==> src/rtl/relay_frame_detect.sv <==
// Relay framing engine: deglitches the relay link, samples it at the sub-carrier
// bit rate, tracks start/end patterns per role and drives the front-end mod_type.
module relay_frame_detect #(
   parameter int unsigned FILT_LEN     = 8,
   parameter int unsigned SAMPLE_DIV   = 16,
   parameter int unsigned SAMPLE_PHASE = 8,
   parameter logic [7:0]  RD_START     = 8'hc0,
   parameter logic [15:0] RD_END_A     = 16'h0000,
   parameter logic [15:0] RD_END_B     = 16'hc000,
   parameter logic [7:0]  TG_START     = 8'hf0,
   parameter logic [15:0] TG_END       = 16'h0000,
   parameter int unsigned MAX_BITS     = 4096,
   parameter int unsigned DELAY_TAP    = 7
) (
   input  logic       ck_1356meg,
   input  logic       rst,
   input  logic       enable,
   input  logic       is_tag,
   input  logic       dbg,
   output logic [2:0] mod_type,
   output logic       frame_active,
   output logic       bit_strobe,
   output logic       bit_out,
   output logic [7:0] frame_count,
   output logic       timeout_err
);

   localparam int DIV_W = (SAMPLE_DIV > 1) ? $clog2(SAMPLE_DIV) : 1;
   localparam int CNT_W = $clog2(FILT_LEN + 1);
   localparam logic [DIV_W-1:0] DIV_LAST  = DIV_W'(SAMPLE_DIV - 1);
   localparam logic [DIV_W-1:0] DIV_PHASE = DIV_W'(SAMPLE_PHASE);
   localparam logic [CNT_W-1:0] HALF      = CNT_W'(FILT_LEN / 2);
   localparam logic [15:0]      BT_LAST   = 16'(MAX_BITS - 1);

   typedef enum logic {IDLE = 1'b0, ACTIVE = 1'b1} state_t;

   state_t                state_reg, state_next;
   logic [FILT_LEN-1:0]   filt_reg;
   logic [DIV_W-1:0]      div_reg, div_next;
   logic [23:0]           sr_reg, sr_next;
   logic [2:0]            bc_reg, bc_next;
   logic [15:0]           bt_reg, bt_next;
   logic [7:0]            fc_reg, fc_next;
   logic                  strobe_reg;
   logic                  tout_reg, tout_next;

   logic [CNT_W-1:0]      ones;
   logic                  fbit;
   logic                  strobe;
   logic [23:0]           sr_n;
   logic [2:0]            bc_n;
   logic                  start_hit;
   logic                  end_hit;

   // The filter keeps running while disabled so it is settled on re-enable.
   always_ff @(posedge ck_1356meg) begin
      if (rst) begin
         filt_reg <= '0;
      end else begin
         filt_reg <= {filt_reg[FILT_LEN-2:0], dbg};
      end
   end

   always_comb begin
      ones = '0;
      for (int i = 0; i < int'(FILT_LEN); i++) begin
         ones = ones + CNT_W'(filt_reg[i]);
      end
   end

   assign fbit   = (ones >= HALF);
   assign strobe = enable && (div_reg == DIV_PHASE);
   assign sr_n   = {sr_reg[22:0], fbit};
   assign bc_n   = bc_reg + 3'd1;

   always_comb begin
      start_hit = is_tag ? (sr_n == {16'h0000, TG_START}) : (sr_n == {16'h0000, RD_START});
      end_hit   = 1'b0;
      if (bc_n == 3'd0 && sr_n[7:0] == 8'h00) begin
         end_hit = is_tag ? (sr_n[23:8] == TG_END)
                          : (sr_n[23:8] == RD_END_A || sr_n[23:8] == RD_END_B);
      end
   end

   always_ff @(posedge ck_1356meg) begin
      if (rst) begin
         state_reg  <= IDLE;
         div_reg    <= '0;
         sr_reg     <= '0;
         bc_reg     <= '0;
         bt_reg     <= '0;
         fc_reg     <= '0;
         strobe_reg <= 1'b0;
         tout_reg   <= 1'b0;
      end else begin
         state_reg  <= state_next;
         div_reg    <= div_next;
         sr_reg     <= sr_next;
         bc_reg     <= bc_next;
         bt_reg     <= bt_next;
         fc_reg     <= fc_next;
         strobe_reg <= strobe;
         tout_reg   <= tout_next;
      end
   end

   // Start realigns even mid-frame; end beats timeout; only end counts a frame.
   always_comb begin
      state_next = state_reg;
      div_next   = div_reg;
      sr_next    = sr_reg;
      bc_next    = bc_reg;
      bt_next    = bt_reg;
      fc_next    = fc_reg;
      tout_next  = 1'b0;
      if (!enable) begin
         state_next = IDLE;
         div_next   = '0;
         sr_next    = '0;
         bc_next    = '0;
         bt_next    = '0;
      end else begin
         div_next = (div_reg == DIV_LAST) ? '0 : div_reg + DIV_W'(1);
         if (strobe) begin
            sr_next = sr_n;
            bc_next = bc_n;
            if (start_hit) begin
               state_next = ACTIVE;
               bc_next    = '0;
               bt_next    = '0;
            end else if (state_reg == ACTIVE) begin
               if (end_hit) begin
                  state_next = IDLE;
                  fc_next    = fc_reg + 8'd1;
               end else if (bt_reg == BT_LAST) begin
                  state_next = IDLE;
                  tout_next  = 1'b1;
               end else begin
                  bt_next = bt_reg + 16'd1;
               end
            end
         end
      end
   end

   always_comb begin
      mod_type = 3'b011;
      case ({state_reg == ACTIVE, is_tag})
         2'b00: mod_type = 3'b011;
         2'b10: mod_type = 3'b100;
         2'b01: mod_type = 3'b001;
         2'b11: mod_type = 3'b010;
         default: mod_type = 3'b011;
      endcase
   end

   assign frame_active = (state_reg == ACTIVE);
   assign bit_strobe   = strobe_reg;
   assign bit_out      = sr_reg[DELAY_TAP];
   assign frame_count  = fc_reg;
   assign timeout_err  = tout_reg;

endmodule

==> config.mk <==
export PLATFORM = ihp-sg13g2
export DESIGN_NAME = relay_frame_detect
export DESIGN_NICKNAME = d
export VERILOG_FILES = /design/src/rtl/relay_frame_detect.sv
export SDC_FILE = /design/constraint.sdc
export NUM_CORES = 1
export LEC_CHECK = 0
export BUFFER_PORTS_ARGS = -buffer_cell sg13g2_buf_4
export CAP_MARGIN = 20
export CORE_AREA = 20 20 123 147
export CTS_CLUSTER_DIAMETER = 200
export DETAILED_ROUTE_END_ITERATION = 16
export DIE_AREA = 0 0 143 167
export PLACE_DENSITY = 0.68
export SYNTH_ARGS = -nofsm -noshare
export SYNTH_HDL_FRONTEND = slang
export SYNTH_SLANG_ARGS = --single-unit
==> constraint.sdc <==
create_clock -name ck_1356meg -period 3.6 [get_ports ck_1356meg]
set_input_delay 0.36 -clock ck_1356meg [delete_from_list [all_inputs] [get_ports ck_1356meg]]
set_output_delay 0.36 -clock ck_1356meg [all_outputs]
set_load 0.05 [all_outputs]
# ---- Word-level counts from Yosys, hierarchy flattened
# Cells that the tools add are included.
dict set report word_totals {
  ff_bits 65
  input_bits 5
  output_inout_bits 15
  wordCells 63
}
dict set report classes {
  n_addsub 11
  order_cmp 1
  eq_ne 11
  n_mux 14
  bitwise_logic 4
  reduce_logical 13
}
# operator count
set ops {}
lappend ops {{$mux 16} 4}
lappend ops {{$eq 24x8->1 const B} 2}
lappend ops {{$add 16x1->16 const B} 1}
lappend ops {{$add 4x1->4} 4}
lappend ops {{$eq 16x12->1 const B} 1}
lappend ops {{$eq 16x16->1 const B} 1}
lappend ops {{$logic_not 16->1} 1}
lappend ops {{$pmux 3 s4} 1}
lappend ops {{$add 8x1->8 const B} 1}
lappend ops {{$eq 4x4->1 const B} 2}
lappend ops {{$logic_not 8->1} 1}
lappend ops {{$mux 1} 8}
lappend ops {{$reduce_or 6->1} 1}
lappend ops {{$reduce_and 5->1} 1}
lappend ops {{$add 3x1->4} 1}
lappend ops {{$add 4x1->4 const B} 1}
lappend ops {{$eq 2x2->1 const B} 2}
lappend ops {{$ge 4x3->1 const B} 1}
lappend ops {{$ne 2x2->1 const B} 2}
lappend ops {{$not 1->1} 4}
lappend ops {{$reduce_and 4->1} 1}
lappend ops {{$add 2x1->3} 1}
lappend ops {{$add 3x1->3 const B} 1}
lappend ops {{$logic_not 3->1} 1}
lappend ops {{other kinds (9)} 10}

# ---- Depth between registers and ports, before layout
# Gate-level depths: netlist (run 1).
dict set report logic_depth {
  ltp_word 14
  mapped_depth 10
  depth_no_buf 8
}

# ---- Worst setup path before layout (run 1)
# Ideal clock, no wire load.
dict set report synth_path {
  path_type {register to register}
  start {register filt_reg[5]}
  end {register fc_reg[7] (netlist: frame_count[7])}
  setup_time_ns 0.118
  t_arrival_ns 1.417
  required_ns 3.482
  setup_slack_ns 2.065
  path_stages_with_launch 10
  n_path_buf 1
  synth_period_minus_slack_ns 1.535
  cell_sequence {dfrbpq_1 a21oi_2 a221oi_1 or3_1 a221oi_1 nand4_1 buf_4 nor3_2 nand3_1 mux2_1}
}
dict set report synth_between {
  elab_chain_len 8
  elab_cells_between_ends 12
  cone_classes {add/sub (3); order compare (1); eq/ne (2); mux (2); bitwise (1); reduce/logical (3)}
}
# element line_no
set synth_rtl {}
lappend synth_rtl {{start, declared} 38} ;# logic [FILT_LEN-1:0] filt_reg;
lappend synth_rtl {{start signal, assigned} 60} ;# filt_reg <= {filt_reg[FILT_LEN-2:0], dbg};
lappend synth_rtl {{$add 4x1->4 (*) (3 in series)} 67} ;# ones = ones + CNT_W'(filt_reg[i]);
lappend synth_rtl {{$ge 4x3->1 (*)} 71} ;# assign fbit = (ones >= HALF);
lappend synth_rtl {{$eq 24x8->1 or $logic_not 8->1 (tied branches)} {77, 79}}
lappend synth_rtl {{$mux 1 or $logic_and 1x1->1 (tied branches)} {77, 79}}
lappend synth_rtl {{$not 1->1 (no line) or $mux 1 (tied branches)} -}
lappend synth_rtl {{$reduce_and 5->1 (no line) (*)} -}
lappend synth_rtl {{end signal, assigned} 101} ;# fc_reg <= fc_next;
lappend synth_rtl {{end, declared} 43} ;# logic [7:0] fc_reg, fc_next;
# Mark *: on every way between the ends. The rest lies on a longest branch, timed or not.
# A chain may end at the register's enable or synchronous reset.

# ---- Final worst setup path (run 1)
dict set report layout_path {
  start {register filt_reg[6]}
  end {register bt_reg[15]}
}
dict set report layout_between {
  elab_chain_len 8
  elab_cells_between_ends 14
  cone_classes {add/sub (2); order compare (1); eq/ne (4); mux (3); reduce/logical (4)}
}
# element line_no
set layout_rtl {}
lappend layout_rtl {{$add 4x1->4 (*) (2 in series)} 67}
lappend layout_rtl {{$ge 4x3->1 (*)} 71}
lappend layout_rtl {{branches (longest 5 deep; another with $eq 24x8->1)} -}
lappend layout_rtl {{end signal, assigned} 100} ;# bt_reg <= bt_next;
lappend layout_rtl {{end, declared} 42} ;# logic [15:0] bt_reg, bt_next;
# Every way passes the cells marked *.

==> flow_summary.yaml, run 1 <==
run_status:
  status: "finished, violations left"
  violations: "max-fanout violations"
clock_network:
  clock-sinks: 65
  cts_setup_buffers: 0
  clockBufferDepth: 2
  cts-htree-levels: 4
  post_cts_resized: 0
  root_buffer: "buf_4"
  cts_hold_buf: 0
  cts_buffers: 17
  cts_tree: "built"
  clkTransAtPathRegs_ps: 30
  clk_latency_ps: 330
floorplan:
  die-width_um: 143
  initial_core_util_pct: 49.9
  die-height_um: 167
  fp.dieArea_um2: 23900
  placementRows: 32
  n_tap_cell: 0
  io_pins: 20
  design.core.area_um2: 12400
setup_path:
  crit_type: "flop to flop"
  critPathLaunchType: "flop"
  end_kind: "flop"
  rrSetupSlack_ps: 1390
  worstPathArrival_ps: 2410
  cp_max_fo: 8
  rr_worst_depth: 10
  reg2reg_from: "filt_reg[6]"
  required_ps: 3800
  r2r-end: "bt_reg[15]"
sta:
  postLayoutSetupSlackWorst_ps: 1390
  drv_fanout: 1
  setup_viol: 0
  clock.fmax_mhz: 453
  fin_skew_ps: 8.48
  tightest_slew_ps: 452
  relSlewSlack_pct: 82.0
  fin_crit_sh_pct: 61.4
  rsz0062_at_grt: "no"
  slew_viol_final: 0
  period_minus_slack_ps: 2210
  hold_viol: 0
  tns_ps: 0
synth:
  ys.warnings.count: 1
  synthCells: 394
  ys_ff_latch: 65
  ys_seq_area_share_pct: 51.3
  syn_avg_cell_area_um2: 15.7
  netlist-cell-type-count: 33
  synth_area_um2: 6210
final_layout:
  nets: 503
  final_util_pct: 59.7
  diodes: 0
  multiInputGateArea_um2: 2790
  largest_reg_flops: 23
  final_common_cell: "nand2_1"
  final_layout_size_suffix_gt1_share_pct: 7.83
  nFillCells: 706
  final_cell_mix: "73 x nand2_1, 65 x dfrbpq_1, 65 x tiehi, 46 x a21oi_1, 31 x nor2_1"
  final_cell_area_um2: 7420
  regArea_um2: 3180
  layout-area-overhead-vs-synth_pct: 19.6
placement:
  hpwl_um: 7700
  port_buffers: 19
  place_area_um2: 6950
  pre_cts_ws_ps: 1430
  gp_congestion: 0.471
detailed_routing:
  routed_wl_um: 10300
  drt-pass1-iter-count: 4
  route.metal3.wl_um: 3970
  routedWlPerCell_um: 20.1
  drtIter0Drc: 146
  num_vias: 2823
  wl_metal2_um: 6130
  wl_metal4_um: 154
  drtAntennaViolNets: 0
  drc_errors: 0
  viasPerCell: 5.52
min_path:
  hold_class: "input port to flop"
  hold_start: "dbg"
  hold_end: "filt_reg[0]"
  hold_depth: 2
power:
  cellPowerDensity_nw_per_um2: 212
  peakVddDrop_v: 0.00170
  p_leak_nw: 336
grt:
  first_global_vias: 2754
  grt-ovfl-total: 0
  grt_max_degree: 17
  track_usage_pct: 6.21
  grt_pass1_wl_um: 16800
  grt_antenna_before_repair: 0
run:
  cap_violations: 0
==> cell usage after synthesis, drive strengths merged <==
library cell	count	area, um2
xor2	2	29.0
nor4	8	87.1
nand2b	3	27.2
nor2	32	236
and4	2	29.0
o21ai	26	236
or3	6	76.2
nand3	15	136
a21oi	47	432
a22oi	1	10.8
tiehi	1	7.26
dfrbpq	65	3180
xnor2	9	131
or4	7	102
and3	4	50.8
a221oi	2	29.0
a21o	1	12.7
nor2b	9	81.6
or2	4	36.3
nand2	74	541
nand4	14	152
and2	11	99.8
buf	22	171
mux2	7	127
nand3b	3	38.1
inv	10	54.4
nor3	9	88.9
==> how the worst max path moves through the flow <==
stage / from / endpoint / cells past startpoint
floorplan: filt_reg[5] / frame_count[7] / 9
global placement: filt_reg[6] / bt_reg[14] / 10
detailed placement: filt_reg[6] / bt_reg[15] / 10
CTS: filt_reg[6] / bt_reg[15] / 10
global route: filt_reg[6] / bt_reg[15] / 10
finish: filt_reg[6] / bt_reg[15] / 10
==> per-layer routing <==
metal	part of all wire (%)	vias to the layer above	track usage [%]
Metal5	0	-	0
Metal4	1.5	0	0
Metal3	39	32	8.75
Metal2	60	1224	16.9
Metal1	-	1567	-
==> kinds of logic (layout without fill, tap and decap cells) <==
logic type | count (synthesis) | count (layout) | share of synthesized area, %
AND/OR/NAND/NOR | 201 | 201 | 28.7
AO/OA/AOI/OAI | 77 | 77 | 11.6
flip-flops | 65 | 65 | 51.3
buffers and inverters | 32 | 85 | 3.63
XOR/XNOR | 11 | 11 | 2.57
multiplexers | 7 | 7 | 2.05
other | 1 | 65 | 0.117
==> worst max-delay path: stages (launching register included) <==
cell and delay, ps:
dfrbpq_1 250, inv_1 100, a221oi_1 90, or3_1 170, a221oi_1 270, nand4_1 470, nand2_2 160, buf_1 150
buf_1 210, o21ai_1 120, a21oi_1 100
==> metrics by stage <==
step | hold WS [ps] | total power, mW | cells
2_1_floorplan | 273 | 1.01 | 458
3_3_place_gp | 293 | 1.02 | 479
3_5_place_dp | 300 | 1.02 | 479
4_1_cts | 161 | 1.59 | 511
5_1_grt | 147 | 1.63 | 511
6_report | 181 | 1.58 | 511
==> power breakdown <==
group	total [mW]	switching [mW]	internal [mW]
registers	0.982	0.00241	0.979
logic	0.0308	0.0222	0.00852
clock network	0.562	0.215	0.347
total	1.58	0.240	1.33
==> cell type report <==
cell class / instances / area share (%)
Clock inverter: 15 / 1.10
Multi-Input combinational cell: 296 / 37.6
Inverter: 10 / 0.733
Tie cell: 65 / 6.36
Timing Repair Buffer: 43 / 6.06
Clock buffer: 17 / 5.28
Sequential cell: 65 / 42.9
No activity file was read; power rests on OpenSTA's default activity.
==> run 2: changes to the inputs <==
==> constraint.sdc (replaced) <==
create_clock -name ck_1356meg -period 2.3 [get_ports ck_1356meg]
set_input_delay 0.23 -clock ck_1356meg [delete_from_list [all_inputs] [get_ports ck_1356meg]]
set_output_delay 0.23 -clock ck_1356meg [all_outputs]
set_load 0.05 [all_outputs]
==> run 2 against run 1 <==
Effect of this change:
- the flow still finishes with violations (max-fanout violations)
- sequential cell count stayed put
- cell count increased by 0.39%
- first-iteration DRC count increased by 25%
- power up 56%
- critical path depth stayed put
- setup slack got worse by 990 ps
==> flow_summary.yaml, run 2 (same netlist as run 1, synthesis figures left out) <==
run_status:
  status: "finished, violations left"
  violations: "max-fanout violations"
grt:
  first_global_vias: 2846
  track_usage_pct: 6.07
  grt_max_degree: 17
  grt_pass1_wl_um: 16700
  grt-ovfl-total: 0
  grt_antenna_before_repair: 0
setup_path:
  cp_num_buf_inv: 2
  critical-path-slowest-cell: "dfrbpq_1"
  worstPathArrival_ps: 2110
  end_kind: "flop"
  cpMostUsedCell: "xnor2_1"
  critPathLaunchType: "flop"
  crit_type: "flop to flop"
  required_ps: 2510
  crit_path_cell_trace: "xnor2_1 -> xnor2_1 -> xnor2_1 -> mux2_1 -> nand4_1 -> buf_1 -> nand3_1 -> buf_1 -> or4_1 -> a21oi_1"
  reg2reg_from: "filt_reg[3]"
  slowest_delay_ps: 260
  crit_start: "filt_reg[3]"
  cp_max_fo: 8
  path_delay_family: "XOR/XNOR gates"
detailed_routing:
  drtIter0Drc: 183
  routed_wl_um: 9790
  drtAntennaViolNets: 0
  drc_errors: 0
  routedWlPerCell_um: 19.1
  viasPerCell: 5.59
  drt-pass1-iter-count: 4
  num_vias: 2869
power:
  p_leak_nw: 342
  cellPowerDensity_nw_per_um2: 331
  peakVddDrop_v: 0.00504
floorplan:
  n_tap_cell: 0
  die-width_um: 143
  placementRows: 32
  die-height_um: 167
  initial_core_util_pct: 49.9
  io_pins: 20
  fp.dieArea_um2: 23900
  design.core.area_um2: 12400
sta:
  slew_viol_final: 0
  hold_viol: 0
  period_minus_slack_ps: 1900
  tightest_slew_ps: 300
  rsz0062_at_grt: "no"
  setup_viol: 0
  drv_fanout: 1
  clock.fmax_mhz: 527
  fin_crit_sh_pct: 82.5
  tns_ps: 0
  fin_skew_ps: 2.66
  relSlewSlack_pct: 88.0
  hold_ws_ps: 44.1
final_layout:
  regArea_um2: 3180
  nets: 505
  layout-area-overhead-vs-synth_pct: 19.9
  final_common_cell: "nand2_1"
  final_layout_size_suffix_gt1_share_pct: 7.80
  final_cell_mix: "73 x nand2_1, 65 x dfrbpq_1, 65 x tiehi, 46 x a21oi_1, 31 x nor2_1"
  diodes: 0
  largest_reg_flops: 23
  multiInputGateArea_um2: 2790
  nFillCells: 672
clock_network:
  cts_buffers: 17
  cts_hold_buf: 0
  clk_latency_ps: 330
  clkTransAtPathRegs_ps: 30
  cts_tree: "built"
  clock-sinks: 65
  cts-htree-levels: 4
  post_cts_resized: 0
  clockBufferDepth: 2
  root_buffer: "buf_4"
  cts_setup_buffers: 0
placement:
  hpwl_um: 7280
  port_buffers: 19
  gp_congestion: 0.470
min_path:
  hold_start: "dbg"
  hold_class: "input port to flop"
run:
  cap_violations: 0
-- run 2: path summary, 6_finish.rpt --
kind,depth (start not counted),slack (ps),endpoint
setup / recovery,10,400,bt_reg[8]
hold / removal,2,40,filt_reg[0]
setup reg to reg,10,400,bt_reg[8]
hold reg to reg,2,310,bt_reg[5]
-- run 2: worst register-to-register path, stage delays in order (launching register included) --
cell and delay [ps]:
dfrbpq_1 260, xnor2_1 130, xnor2_1 170, xnor2_1 130, mux2_1 220, nand4_1 70
buf_1 180, nand3_1 170, buf_1 180, or4_1 190, a21oi_1 70
-- run 2: through the flow --
stage	total power, mW	cell area, um2	utilization [%]	cells	setup WS, ps
2_1_floorplan	1.58	6670	-	458	765
3_3_place_gp	1.60	6960	56.0	481	439
3_5_place_dp	1.60	6960	56.0	481	437
4_1_cts	2.48	7440	59.9	513	433
5_1_grt	2.54	7440	59.9	513	232
6_report	2.46	7440	59.9	513	402
-- run 2: final cells by class --
type / instances / share of cell area (%)
Sequential cell: 65 / 42.8
Multi-Input combinational cell: 296 / 37.5
Inverter: 10 / 0.732
Clock inverter: 15 / 1.10
Timing Repair Buffer: 45 / 6.25
Tie cell: 65 / 6.34
Clock buffer: 17 / 5.27
-- run 2: power breakdown --
group / internal, mW / total [mW] / switching [mW]
sequential: 1.53 / 1.54 / 0.00368
clock: 0.543 / 0.878 / 0.335
combinational: 0.0131 / 0.0472 / 0.0341
total: 2.09 / 2.46 / 0.373
-- run 2: metal layers --
layer	routed length [um]	vias to the layer above	share of wire [%]	global-route usage, %
Metal3	4040	56	41	9.35
Metal1	-	1574	-	-
Metal4	230	0	2.3	0
Metal5	0	-	0	0
Metal2	5520	1239	56	15.5
==> run 3: changes to the inputs <==
--- a/config.mk
+++ b/config.mk
@@ -11,7 +11,7 @@
 export CTS_CLUSTER_DIAMETER = 200
 export DETAILED_ROUTE_END_ITERATION = 16
 export DIE_AREA = 0 0 143 167
-export PLACE_DENSITY = 0.68
+export PLACE_DENSITY = 0.71
 export SYNTH_ARGS = -nofsm -noshare
 export SYNTH_HDL_FRONTEND = slang
 export SYNTH_SLANG_ARGS = --single-unit
==> constraint.sdc (replaced) <==
create_clock -name ck_1356meg -period 1.7 [get_ports ck_1356meg]
set_input_delay 0.17 -clock ck_1356meg [delete_from_list [all_inputs] [get_ports ck_1356meg]]
set_output_delay 0.17 -clock ck_1356meg [all_outputs]
set_load 0.05 [all_outputs]
==> run 3 against run 2 <==
Effect of this change:
- the run still ends with max-fanout violations unresolved
- hold slack improved by 64 ps
- sequential power rose by 35%
- utilization increased by 2.1 points
- cell count rose by 3.5%
- global-route usage up 0.32 points
- maximum frequency grew 16%
- via count rose by 2.1%
- count of clock-buffer cells in the layout did not move
- critical path type unchanged
==> flow_summary.yaml, run 3 (same netlist as run 1, synthesis figures left out) <==
run_status:
  status: "finished, violations left"
  violations: "max-fanout violations"
placement:
  dp_cells: 491
  port_buffers: 19
  hpwl_um: 7820
  gp_congestion: 0.468
grt:
  grt_pass1_wl_um: 17300
  track_usage_pct: 6.39
  first_global_vias: 2911
  grt_antenna_before_repair: 0
  grt-ovfl-total: 0
  grt_max_degree: 17
setup_path:
  rr_worst_depth: 12
  crit_type: "flop to flop"
  required_ps: 1910
  end_kind: "flop"
  cp_max_fo: 8
  worstPathArrival_ps: 1850
  critPathLaunchType: "flop"
sta:
  relSlewSlack_pct: 86.0
  fin_skew_ps: 5.95
  tightest_slew_ps: 351
  fin_crit_sh_pct: 96.1
  hold_viol: 0
  hold_ws_ps: 108
  rsz0062_at_grt: "yes"
  drv_fanout: 1
  setup_viol: 0
  slew_viol_final: 0
  clock.fmax_mhz: 612
  period_minus_slack_ps: 1630
detailed_routing:
  drc_errors: 0
  maxUsedRoutingLayer: "Metal5"
  drt-pass1-iter-count: 4
  wl_metal2_um: 6080
  routedWlPerCell_um: 19.6
  num_vias: 2930
  routed_wl_um: 10400
  route.metal3.wl_um: 4110
  viasPerCell: 5.52
  drtIter0Drc: 189
  drtAntennaViolNets: 0
  wl_metal4_um: 230
floorplan:
  initial_core_util_pct: 49.9
  fp.dieArea_um2: 23900
  placementRows: 32
  n_tap_cell: 0
  design.core.area_um2: 12400
  die-width_um: 143
  io_pins: 20
  die-height_um: 167
final_layout:
  layout.cells.non_filler: 531
  diodes: 0
  final_common_cell: "nand2_1"
  layout-area-overhead-vs-synth_pct: 24.0
  largest_reg_flops: 23
  final_util_pct: 61.9
  final_cell_mix: "72 x nand2_1, 65 x tiehi, 61 x dfrbpq_1, 45 x a21oi_1, 33 x buf_1"
  nets: 523
  final_layout_size_suffix_gt1_share_pct: 12.1
min_path:
  hold_class: "input port to flop"
  hold_depth: 4
power:
  peakVddDrop_v: 0.00407
  p_leak_nw: 328
  cellPowerDensity_nw_per_um2: 433
  total_power_mw: 3.34
clock_network:
  cts-htree-levels: 4
  root_buffer: "buf_4"
  clk_latency_ps: 340
  cts_tree: "built"
  cts_buffers: 17
  clockBufferDepth: 2
  clkTransAtPathRegs_ps: 30
  clock-sinks: 65
run:
  cap_violations: 0
## run 3: changes by cell type in the layout (fill, tap and decap cells not counted), sizes merged
cell         previous run  this run
buf                    62        79
dlygate4sd3             0         1
## run 3: final cells by class
type	count	area (um2)
clock buffer	17	392
multi-input combinational	296	2850
sequential	65	3190
fill	675	4730
clock inverter	15	81.6
timing repair buffer	63	653
inverter	10	56.2
tie	65	472
## run 3: worst paths after layout
path / slack (ps) / endpoint / startpoint
worst max register to register: 70 / bt_reg[0] / filt_reg[3]
worst max-delay path: 70 / bt_reg[0] / filt_reg[3]
worst min-delay path: 110 / bt_reg[1] / rst
worst min register to register: 310 / bt_reg[11] / bt_reg[11]
## run 3: power breakdown
part	switching (mW)	internal [mW]	total, mW
Clock	0.451	0.736	1.19
Combinational	0.0484	0.0211	0.0696
Sequential	0.00458	2.07	2.08
Total	0.504	2.83	3.34
## run 3: what timing repair did
action | CTS | global route
endpoints found under the hold margin | 1 | 0
setup endpoints to repair | 0 | 26
resized for setup | 0 | 16
setup buffers | 0 | 7
hold buffers | 1 | 0
## run 3: critical path, cell delays in order, from the launching register on
cell and delay [ps]:
dfrbpq_2 210, xnor2_1 110, xnor2_1 150, buf_1 110, nor4_2 40, a221oi_1 160, buf_1 130, nand4_1 110
buf_4 110, buf_2 120, buf_1 90, a21oi_1 80, o21ai_1 80
## run 3: layer usage
layer / GRT usage [%] / vias to the layer above
Metal2: 16.7 / 1271
Metal5: 0 / -
Metal3: 9.53 / 43
Metal4: 0 / 2
Metal1: - / 1614
## run 3: stage by stage
stage	setup WS [ps]	instance area [um2]	TNS (ps)
5_1_grt	-41.8	7700	-320
3_5_place_dp	26.9	7060	0
6_report	66.6	7700	0
2_1_floorplan	165	6670	0
3_3_place_gp	61.7	7060	0
4_1_cts	14.9	7550	0
